$ cat src/rtl/frame_buf_mem_arb.sv
// Arbitrates one memory command port between the frame buffer write and read requesters.
// Latency: command valid one cycle after the IDLE sample, ready pulse the cycle after acceptance.
// Backpressure: mem_wait holds the command stable; requests are only sampled in IDLE.
module frame_buf_mem_arb #(
    parameter int ADDR_WIDTH = 3,
    parameter int BURST_MAX  = 4,
    parameter int CNT_W      = $clog2(BURST_MAX + 1)
) (
    input  logic                  wr_clk,
    input  logic                  reset,
    input  logic                  wr_req_l,
    input  logic [ADDR_WIDTH-1:0] wr_req_addr,
    input  logic                  rd_req_l,
    input  logic [ADDR_WIDTH-1:0] rd_req_addr,
    input  logic                  mem_wait,
    output logic                  mem_write,
    output logic                  mem_read,
    output logic [ADDR_WIDTH-1:0] mem_addr,
    output logic                  wr_rdy,
    output logic                  rd_rdy,
    output logic                  grant_rd
);

    typedef enum logic [1:0] {IDLE, ISSUE, ACK} state_t;

    localparam logic [CNT_W-1:0] CNT_MAX = CNT_W'(BURST_MAX);
    localparam logic [CNT_W-1:0] CNT_ONE = CNT_W'(1);

    state_t                  state, state_nxt;
    logic [CNT_W-1:0]        cnt, cnt_nxt;
    logic                    grant_rd_nxt;
    logic                    mem_write_nxt, mem_read_nxt;
    logic [ADDR_WIDTH-1:0]   mem_addr_nxt;
    logic                    wr_rdy_nxt, rd_rdy_nxt;
    logic                    wr_req, rd_req;
    logic                    grant_vld, pick_rd;

    assign wr_req = ~wr_req_l;
    assign rd_req = ~rd_req_l;

    always_ff @(posedge wr_clk) begin
        if (reset) begin
            state     <= IDLE;
            cnt       <= '0;
            grant_rd  <= 1'b1;
            mem_write <= 1'b0;
            mem_read  <= 1'b0;
            mem_addr  <= '0;
            wr_rdy    <= 1'b0;
            rd_rdy    <= 1'b0;
        end else begin
            state     <= state_nxt;
            cnt       <= cnt_nxt;
            grant_rd  <= grant_rd_nxt;
            mem_write <= mem_write_nxt;
            mem_read  <= mem_read_nxt;
            mem_addr  <= mem_addr_nxt;
            wr_rdy    <= wr_rdy_nxt;
            rd_rdy    <= rd_rdy_nxt;
        end
    end

    always_comb begin
        state_nxt     = state;
        cnt_nxt       = cnt;
        grant_rd_nxt  = grant_rd;
        mem_write_nxt = mem_write;
        mem_read_nxt  = mem_read;
        mem_addr_nxt  = mem_addr;
        wr_rdy_nxt    = 1'b0;
        rd_rdy_nxt    = 1'b0;
        grant_vld     = 1'b0;
        pick_rd       = 1'b0;

        case (state)
            IDLE: begin
                if (wr_req && rd_req) begin
                    grant_vld = 1'b1;
                    // cnt == 0 means no grant since reset, so the tie goes away from grant_rd (write)
                    if (cnt != '0 && cnt < CNT_MAX)
                        pick_rd = grant_rd;
                    else
                        pick_rd = ~grant_rd;
                end else if (rd_req) begin
                    grant_vld = 1'b1;
                    pick_rd   = 1'b1;
                end else if (wr_req) begin
                    grant_vld = 1'b1;
                    pick_rd   = 1'b0;
                end

                if (grant_vld) begin
                    state_nxt     = ISSUE;
                    mem_addr_nxt  = pick_rd ? rd_req_addr : wr_req_addr;
                    mem_write_nxt = ~pick_rd;
                    mem_read_nxt  = pick_rd;
                    grant_rd_nxt  = pick_rd;
                    if (pick_rd == grant_rd)
                        cnt_nxt = (cnt == CNT_MAX) ? cnt : cnt + CNT_ONE;
                    else
                        cnt_nxt = CNT_ONE;
                end
            end
            ISSUE: begin
                if (!mem_wait) begin
                    state_nxt     = ACK;
                    mem_write_nxt = 1'b0;
                    mem_read_nxt  = 1'b0;
                    wr_rdy_nxt    = ~grant_rd;
                    rd_rdy_nxt    = grant_rd;
                end
            end
            ACK: begin
                state_nxt = IDLE;
            end
            default: begin
                state_nxt = IDLE;
            end
        endcase
    end

endmodule
$ cat config.mk
export PLATFORM = asap7
export DESIGN_NAME = frame_buf_mem_arb
export DESIGN_NICKNAME = d
export VERILOG_FILES = /design/src/rtl/frame_buf_mem_arb.sv
export SDC_FILE = /design/constraint.sdc
export NUM_CORES = 1
export LEC_CHECK = 0
export BUFFER_PORTS_ARGS = -buffer_cell BUFx2_ASAP7_75t_R
export CORE_ASPECT_RATIO = 1.1
export CORE_MARGIN = 1
export CORE_UTILIZATION = 45
export CORNER = BC
export CTS_BUF_LIST = BUFx4_ASAP7_75t_R BUFx8_ASAP7_75t_R
export DETAILED_ROUTE_END_ITERATION = 16
export PLACE_DENSITY_LB_ADDON = 0.08
export REMOVE_ABC_BUFFERS = 1
export SYNTH_ARGS = -nofsm -noshare
export SYNTH_HDL_FRONTEND = slang
export SYNTH_SLANG_ARGS = --single-unit
$ cat constraint.sdc
# times in ps, capacitances in fF
create_clock -name wr_clk -period 490 [get_ports wr_clk]
set_clock_uncertainty 20 [all_clocks]
set_input_delay 98 -clock wr_clk [delete_from_list [all_inputs] [get_ports wr_clk]]
set_output_delay 98 -clock wr_clk [all_outputs]
set_load 2 [all_outputs]
==> results.json, run 1 <==
{
  "grt_pass1_vias": 736,
  "max_stage_delay_ps": 56,
  "final_nets": 111,
  "fill_cells": 129,
  "portBuffers": 18,
  "diodes": 0,
  "cts_resized": 0,
  "p_seq_frac": 0.447,
  "clkTransAtPathRegs_ps": 13,
  "drive_above_1_share": 0.4040,
  "p_leak_nw": 6.987,
  "die_w_um": 6.395,
  "synth_cells": 79,
  "worst-endpoint-required_ps": 372,
  "cts.sinks": 13,
  "place_ws_ps": 244.2,
  "worstHoldPathType": "register to register",
  "drv_slew": 0,
  "clkLatencyLatePin_ps": 36,
  "crit_path_end_kind": "output pin",
  "cts_max_level": 1,
  "drt_iter0_markers": 9,
  "vias": 751,
  "rsz0062_at_grt": "no",
  "final-seq-area_um2": 3.791,
  "ir_drop_mv": 2.371,
  "switching_power_uw": 28.96,
  "finalSetupViolCount": 0,
  "cts_setup_buffers": 0,
  "fin_tns_setup_ps": 0,
  "multi_input_area_um2": 4.884,
  "dp_hpwl_um": 132.4,
  "remaining_drc_errors": 0,
  "outcome": "complete, no violations",
  "internal-power_uw": 78.31,
  "place_congestion": 0.5065,
  "fin_crit_sh": 0.4858,
  "finalCriticalPeriod_ps": 238.0,
  "core_area_um2": 19.83,
  "slowest_stage": "DFFHQNx1",
  "syn_area_per_cell_um2": 0.1211,
  "ys_seq_elements": 13,
  "max_freq_mhz": 4201,
  "finalWirelength_um": 172,
  "m4_length_um": 12,
  "drt-wirelength-per-cell_um": 1.293,
  "worstMarginPinSlew_ps": 51.25,
  "routed-wl-m3_um": 75,
  "cts_tree": "done",
  "synthDistinctLibCells": 25,
  "start_kind": "register",
  "netlist_area_um2": 9.564,
  "grt-ovfl-total": 0,
  "pin_count": 19,
  "grt_max_degree": 11,
  "crit_fanout": 7,
  "die_h_um": 6.835,
  "p_clk_frac": 0.302,
  "setup_ws_ps": 252.0,
  "combPwrFrac": 0.252,
  "viasPerCell": 5.647,
  "synth_sequential_area_ratio": 0.3963,
  "cp_cell_sequence": "INVx3 > BUFx2",
  "power.density_nw_per_um2": 8854,
  "worstPathArrival_ps": 120,
  "initial_core_util": 0.4823,
  "numCtsBuffers": 3,
  "cap_violations": 0,
  "final_cells": 133,
  "grt_pass1_wl_um": 287,
  "yosysTopAreaCellShare": 0.3963,
  "areaGrowthSynthToFinish_pct": 26.68,
  "dp.cells": 129,
  "hold_violations": 0,
  "critical_path_class": "register to output pin",
  "drtAntennaViolNets": 0,
  "m2_length_um": 71,
  "ys_warn_count": 1,
  "dieArea_um2": 43.71,
  "hold_buffers": 0,
  "ctsRootBufferMaster": "BUFx4",
  "relSlewSlack": 0.8398,
  "yosys.area.top_type": "DFFHQNx1",
  "hold_ws_ps": 33.27,
  "clock_path_buffers": 2,
  "drt-pass1-iter-count": 2,
  "p_sw_frac": 0.2700,
  "grt_usage": 0.05343,
  "std_cell_rows": 17,
  "synth.area.top_cells": "DFFHQNx1, OR3x1, INVx1"
}
==> flip-flops by register name, summed over array words and instances, names as in the netlist <==
register	count
cnt	3
mem_addr	3
state	2
grant_rd	1
mem_read	1
mem_write	1
rd_rdy	1
wr_rdy	1
==> power groups by stage <==
stage / sequential (mW) / clock [mW] / combinational, mW
5_1_grt: 0.0482 / 0.0339 / 0.0283
6_report: 0.0479 / 0.0324 / 0.0270
2_1_floorplan: 0.0488 / 0 / 0.0202
4_1_cts: 0.0479 / 0.0331 / 0.0271
3_3_place_gp: 0.0491 / 0 / 0.0270
3_5_place_dp: 0.0491 / 0 / 0.0270
==> worst paths after layout <==
check,start,endpoint,slack (ps),cells after the start
setup reg to reg,cnt[1]$_SDFFE_PP0P_,cnt[1]$_SDFFE_PP0P_,296,5
setup / recovery,grant_rd$_SDFFE_PP1P_,grant_rd,252,2
hold reg to reg,cnt[2]$_SDFFE_PP0P_,cnt[2]$_SDFFE_PP0P_,33,2
hold / removal,cnt[2]$_SDFFE_PP0P_,cnt[2]$_SDFFE_PP0P_,33,2
==> metal layers <==
layer	track usage	part of all wire
M2	0.1112	0.41
M4	0.02097	0.070
M5	0.03455	0.070
M7	0	0
M3	0.09730	0.44
M6	0	0
==> cells in the mapped netlist <==
library cell	count
INVx3	1
AO21x1	2
OR3x1	8
AO32x1	3
NOR3x1	1
AND2x2	6
OR5x1	2
OR4x2	1
AO21x2	1
BUFx3	1
AND3x1	4
AOI21x1	2
NOR2x1	1
INVx1	15
DFFHQNx1	13
NAND2x1	3
BUFx2	1
NAND3x1	1
OA211x2	2
AO221x1	1
AO22x1	1
OA21x2	6
AND3x2	1
OR4x1	1
AND4x1	1
==> layout by cell type (no fill, tap or decap) <==
| cell | instances |
|---|---|
| AND2x2 | 6 |
| AND3x1 | 4 |
| AND3x2 | 1 |
| AND4x1 | 1 |
| AO21x1 | 2 |
| AO21x2 | 1 |
| AO221x1 | 1 |
| AO22x1 | 1 |
| AO32x1 | 3 |
| AOI21x1 | 2 |
| BUFx2 | 18 |
| BUFx4 | 4 |
| DFFHQNx1 | 13 |
| INVx1 | 15 |
| INVx3 | 1 |
| NAND2x1 | 3 |
| NAND3x1 | 1 |
| NOR2x1 | 1 |
| NOR3x1 | 1 |
| OA211x2 | 2 |
| OA21x2 | 6 |
| OR3x1 | 8 |
| OR4x1 | 1 |
| OR4x2 | 1 |
| OR5x1 | 2 |
==> area by class of cell <==
cell class                 instances  share of cell area
timing repair buffer              18              0.1083
tap                               34             0.08183
sequential                        13              0.3129
clock buffer                       4             0.03369
inverter                          16             0.06017
multi-input combinational         48              0.4031
==> cell families (layout without fill, tap and decap cells) <==
logic type             Yosys count  count (layout)  share of synthesized area
AO/OA/AOI/OAI                   18              18                     0.2073
buffers and inverters           18              38                    0.09299
AND/OR/NAND/NOR                 30              30                     0.3034
flip-flops                      13              13                     0.3963
==> stage by stage <==
stage	util	area, um^2	power, mW
floorplan	-	9.404	0.06899
global placement	0.5904	11.71	0.07612
detailed placement	0.5904	11.71	0.07615
CTS	0.6110	12.12	0.1081
global route	0.6110	12.12	0.1103
finish	0.6110	12.12	0.1073
==> worst max-delay path, delay by kind of cell (launching register included) <==
family	cells	cell delay, ps
buffers and inverters	2	28
flip-flops	1	56
Power figures use the tool's default switching activity.
==> run 2: changes to the inputs <==
- ABC_AREA: not set -> 1
- clock period: 490 -> 195 ps (I/O delays scaled with it)
==> run 2 against run 1 <==
Critical endpoint is now mem_addr[2]$_SDFFE_PP0P_. Synthesized cell count grew 22%. First-iteration DRC count shrank 67%. Via count grew 9.2%. Global-route usage is essentially flat. Largest power group unchanged.
==> results.json, run 2 <==
{
  "core_area_um2": 24.38,
  "cts_tree": "done",
  "async_flop_share": 0,
  "reg.largest.list": "cnt: 3 flops, mem_addr: 3 flops, state: 2 flops",
  "syn_area_per_cell_um2": 0.1200,
  "crit_path_end_kind": "register",
  "worst-endpoint-required_ps": 205,
  "initial_core_util": 0.4725,
  "worstPathArrival_ps": 191,
  "place_congestion": 0.5018,
  "diodes": 0,
  "fin_crit_sh": 0.9316,
  "netlist_area_um2": 11.52,
  "synth_sequential_area_ratio": 0.3291,
  "yosys.area.top_type": "DFFHQNx1",
  "critical_path_class": "register to register",
  "clock_path_buffers": 2,
  "finalCriticalPeriod_ps": 181.7,
  "viasPerCell": 5.062,
  "outcome": "complete, no violations",
  "rsz0062_at_grt": "no",
  "start_kind": "register",
  "fill_cells": 146,
  "max_freq_mhz": 5505,
  "ir_drop_mv": 6.392,
  "final_nets": 136,
  "ys_warn_count": 1,
  "grt_max_degree": 10,
  "setup_ws_ps": 13.35,
  "die_w_um": 6.823,
  "grt_usage": 0.05367,
  "cts.sinks": 13,
  "routed-wl-m3_um": 87,
  "synth.area.top_cells": "DFFHQNx1, AOI21x1, OAI21x1",
  "grt_pass1_vias": 850,
  "synthDistinctLibCells": 20,
  "drt-pass1-iter-count": 2,
  "grt-ovfl-total": 0,
  "grt_pass1_wl_um": 332,
  "final_cell_area_um2": 14.81,
  "place_ws_ps": 6.487,
  "relSlewSlack": 0.8547,
  "drtAntennaViolNets": 0,
  "vias": 820,
  "yosysTopAreaCellShare": 0.3291,
  "finalSetupViolCount": 0,
  "hold_violations": 0,
  "power.total_uw": 313.5,
  "die_h_um": 7.305,
  "ys_seq_elements": 13,
  "clkLatencyLatePin_ps": 36,
  "yosys_most_used_dff": "DFFHQNx1",
  "final_cell_mix": "BUFx2, INVx1, DFFHQNx1",
  "cap_violations": 0,
  "remaining_drc_errors": 0,
  "finalWirelength_um": 186,
  "numCtsBuffers": 3,
  "m2_length_um": 71,
  "synth_common_cells": "INVx1, DFFHQNx1, AOI21x1, AO21x1, OAI21x1",
  "m4_length_um": 18,
  "clkTransAtPathRegs_ps": 13,
  "drv_slew": 0,
  "drt-wirelength-per-cell_um": 1.148,
  "drt_iter0_markers": 3,
  "dp_hpwl_um": 155.2,
  "synth_cells": 96,
  "std_cell_rows": 19,
  "p_leak_nw": 8.527,
  "yosysMostFrequentCell": "INVx1",
  "worstMarginPinSlew_ps": 46.48,
  "areaGrowthSynthToFinish_pct": 28.61,
  "final-seq-area_um2": 3.805,
  "ctsRootBufferMaster": "BUFx4",
  "multi_input_area_um2": 6.459,
  "worstHoldPathType": "input port to register",
  "pin_count": 19,
  "dieArea_um2": 49.84,
  "drive_above_1_share": 0.4113,
  "postPlaceCellArea_um2": 14.16,
  "layout_commonest_cell": "BUFx2",
  "cts_max_level": 1,
  "portBuffers": 18,
  "power.density_nw_per_um2": 21170,
  "crit_fanout": 6,
  "fin_tns_setup_ps": 0
}
==> run 2: worst max-delay path, cell delays in order (launching register included) <==
cell and delay [ps]:
DFFHQNx1 44, NAND2x2 16, NAND2x2 10, AND2x4 17, NOR2x2 10, NOR2x2 15, NOR2x2 12, AO21x1 14
OA21x2 15
==> run 2: cells by family (layout without fill, tap and decap cells) <==
| logic type | Yosys count | after routing | share of synthesized area |
|---|---|---|---|
| buffers and inverters | 24 | 52 | 0.1101 |
| XOR/XNOR | 1 | 1 | 0.01392 |
| AO/OA/AOI/OAI | 32 | 32 | 0.3063 |
| flip-flops | 13 | 13 | 0.3291 |
| AND/OR/NAND/NOR | 26 | 26 | 0.2405 |
==> run 2: cell type report <==
| cell class | instances | share of cell area |
|---|---|---|
| multi-input cells | 59 | 0.4360 |
| well taps | 38 | 0.07480 |
| clock buffers | 4 | 0.02756 |
| inverters | 21 | 0.06496 |
| flip-flops and latches | 13 | 0.2569 |
| repair buffers | 27 | 0.1398 |
==> run 2: what timing repair did <==
item,in CTS,in global routing
setup endpoints to repair,1,0
hold endpoints to repair,3,0
gates resized for setup,1,0
hold buffers,2,0
setup buffers,1,0
==> run 2: final timing paths <==
path	to	depth (start not counted)	start	slack (ps)
max	mem_addr[2]$_SDFFE_PP0P_	8	cnt[1]$_SDFFE_PP0P_	13
min	state[1]$_SDFFE_PP0P_	3	mem_wait	5
max reg2reg	mem_addr[2]$_SDFFE_PP0P_	8	cnt[1]$_SDFFE_PP0P_	13
min reg2reg	mem_addr[1]$_SDFFE_PP0P_	2	mem_addr[1]$_SDFFE_PP0P_	27
==> run 2: where the power goes <==
| part | leakage (nW) | switching [mW] | internal (mW) | total [mW] |
|---|---|---|---|---|
| Combinational | 6.11 | 0.0610 | 0.0480 | 0.109 |
| Sequential | 2.11 | 0.00695 | 0.114 | 0.121 |
| Clock | 0.304 | 0.0345 | 0.0488 | 0.0833 |
==> run 2: metrics by stage <==
stage | hold WS [ps] | std cells | util
4_1_cts | 4.843 | 162 | 0.6077
6_report | 4.716 | 162 | 0.6077
3_3_place_gp | 25.00 | 155 | 0.5807
5_1_grt | 4.705 | 162 | 0.6077
2_1_floorplan | 13.73 | 93 | -
3_5_place_dp | 25.80 | 155 | 0.5807
==> run 2: per-layer routing <==
layer	part of all wire	track usage
M2	0.38	0.1118
M3	0.47	0.1031
M4	0.097	0.02683
M5	0.048	0.02218
M6	0	0
M7	0	0
==> run 3: changes to the inputs <==
- ABC_AREA: 1 -> not set
- PLACE_DENSITY: not set -> 0.73
- PLACE_DENSITY_LB_ADDON: 0.08 -> not set
==> run 3 against run 2 <==
Sequential power about the same. Non-clock buffer count decreased by 6. Cell count decreased by 16%. Combinational power decreased by 34%. Final area decreased by 17%. Flip-flop and latch count unchanged. Sequential share of layout area increased by 5.0 points. Worst setup slack got worse by 1.7 ps. Register-to-register slack got worse by 2 ps. Critical path type unchanged.
==> results.json, run 3 (synthesized netlist as in run 1, its figures left out) <==
{
  "critPathTopFamily": "simple AND/OR/NAND/NOR gates",
  "whs_path_depth": 3,
  "outcome": "complete, no violations",
  "clock_path_buffers": 2,
  "start_kind": "register",
  "critical_path_class": "register to register",
  "die_h_um": 6.835,
  "cp.buffers_inverters": 0,
  "place_ws_ps": 8.563,
  "r2r-end": "cnt[1]$_SDFFE_PP0P_",
  "finalWirelength_um": 171,
  "layout_commonest_cell": "BUFx2",
  "rsz0062_at_grt": "no",
  "drt_iter0_markers": 17,
  "crit_fanout": 4,
  "worstPathArrival_ps": 191,
  "routed-wl-m3_um": 85,
  "viasPerCell": 5.625,
  "vias": 765,
  "final_nets": 114,
  "m2_length_um": 70,
  "setup_ws_ps": 11.70,
  "hold_violations": 0,
  "p_leak_nw": 7.260,
  "reg2reg_from": "cnt[1]$_SDFFE_PP0P_",
  "worstHoldPathType": "input port to register",
  "dieArea_um2": 43.71,
  "relSlewSlack": 0.8412,
  "final_cells": 136,
  "cts_max_level": 1,
  "initial_core_util": 0.4823,
  "cp_cell_sequence": "AND2x2 > OR4x1 > AND3x2 > OR5x1 > NAND3x1",
  "remaining_drc_errors": 0,
  "std_cell_rows": 17,
  "cap_violations": 0,
  "ir_drop_mv": 5.475,
  "drive_above_1_share": 0.4216,
  "drt-wirelength-per-cell_um": 1.257,
  "fin_tns_setup_ps": 0,
  "min_from": "wr_req_addr[2]",
  "worstHoldEndpoint": "mem_addr[2]$_SDFFE_PP0P_",
  "diodes": 0,
  "p_sw_frac": 0.2673,
  "drt-pass1-iter-count": 2,
  "pin_count": 19,
  "cts_tree": "done",
  "cts.sinks": 13,
  "core_area_um2": 19.83,
  "fin_crit_sh": 0.9400,
  "drtAntennaViolNets": 0,
  "combPwrFrac": 0.264,
  "die_w_um": 6.395,
  "drv_slew": 0,
  "worst-endpoint-required_ps": 202,
  "dp.cells": 131,
  "r2r_cells": 5,
  "portBuffers": 18,
  "ctsRootBufferMaster": "BUFx4",
  "finalCriticalPeriod_ps": 183.3,
  "internal-power_uw": 198.7,
  "place_congestion": 0.4988,
  "switching_power_uw": 72.49,
  "max_stage_delay_ps": 42,
  "grt_pass1_vias": 789,
  "finalSetupViolCount": 0,
  "grt_pass1_wl_um": 294,
  "worstMarginPinSlew_ps": 50.82,
  "slowest_stage": "DFFHQNx1",
  "reg.largest.list": "cnt: 3 flops, mem_addr: 3 flops, state: 2 flops",
  "m4_length_um": 6,
  "areaGrowthSynthToFinish_pct": 29.27,
  "p_clk_frac": 0.296,
  "grt-ovfl-total": 0,
  "p_seq_frac": 0.440,
  "power.density_nw_per_um2": 21940,
  "numCtsBuffers": 3,
  "clkLatencyLatePin_ps": 36,
  "crit_path_end_kind": "register",
  "dp_hpwl_um": 135.1,
  "grt_usage": 0.05238,
  "hold_ws_ps": 6.581,
  "r2r_slack_ps": 12,
  "final_cell_mix": "BUFx2, INVx1, DFFHQNx1",
  "max_freq_mhz": 5455,
  "grt_max_degree": 11,
  "clkTransAtPathRegs_ps": 13
}
==> run 3: cell types whose count changed in the layout (fill, tap and decap cells not counted), moves of 3 or more <==
cell     previous run  this run
NOR2x1              6         1
BUFx3               7         2
NOR2x2              3         0
OAI21x1             7         0
INVx1              18        15
AO21x1              9         2
AO32x1              0         3
AOI21x1            10         2
INVx2               3         0
OR3x1               0         8
==> run 3: worst max path at each step <==
stage / startpoint / end / cells after the start
2_1_floorplan: cnt[1]$_SDFFE_PP0P_ / cnt[1]$_SDFFE_PP0P_ / 5
3_3_place_gp: wr_req_l / mem_addr[2]$_SDFFE_PP0P_ / 6
3_5_place_dp: wr_req_l / mem_addr[2]$_SDFFE_PP0P_ / 6
4_1_cts: cnt[1]$_SDFFE_PP0P_ / cnt[1]$_SDFFE_PP0P_ / 5
5_1_grt: cnt[1]$_SDFFE_PP0P_ / cnt[1]$_SDFFE_PP0P_ / 5
6_report: cnt[1]$_SDFFE_PP0P_ / cnt[1]$_SDFFE_PP0P_ / 5
==> run 3: what timing repair did <==
item                      CTS  global route
hold endpoints to repair    1             0
gates resized for setup     0             0
hold buffers                1             0
setup buffers               0             0
==> run 3: power by group through the flow <==
stage	clock [mW]	combinational (mW)	sequential, mW
after global routing	0.0836	0.0749	0.120
after floorplan	0	0.0507	0.123
after global placement	0	0.0709	0.122
final	0.0804	0.0716	0.119
after CTS	0.0808	0.0719	0.119
after detailed placement	0	0.0712	0.122
==> run 3: through the flow <==
stage	area, um^2	power, mW	utilization
finish	12.36	0.2713	0.6235
global route	12.36	0.2783	0.6235
CTS	12.36	0.2720	0.6235
detailed placement	11.88	0.1935	0.5993
global placement	11.88	0.1932	0.5993
floorplan	9.404	0.1733	-
==> run 3: cell type report <==
cell class              count  area, um^2
fillers                   141       7.465
inverters                  16      0.7290
flip-flops and latches     13       3.791
clock buffers               4      0.4082
well taps                  34      0.9914
repair buffers             21       1.560
multi-input cells          48       4.884
==> run 3: worst reg2reg max path: stages (launching register included) <==
cell      delay, ps
DFFHQNx1         42
AND2x2           21
OR4x1            26
AND3x2           17
OR5x1            36
NAND3x1          13
==> run 3: layer usage <==
layer  track usage  part of all wire  vias up
M1               -                 -      320
M2          0.1016              0.41      397
M3          0.1127              0.50       34
M4         0.01621             0.035       14
M5         0.02408             0.047        0
M6               0                 0        0
M7               0                 0        -
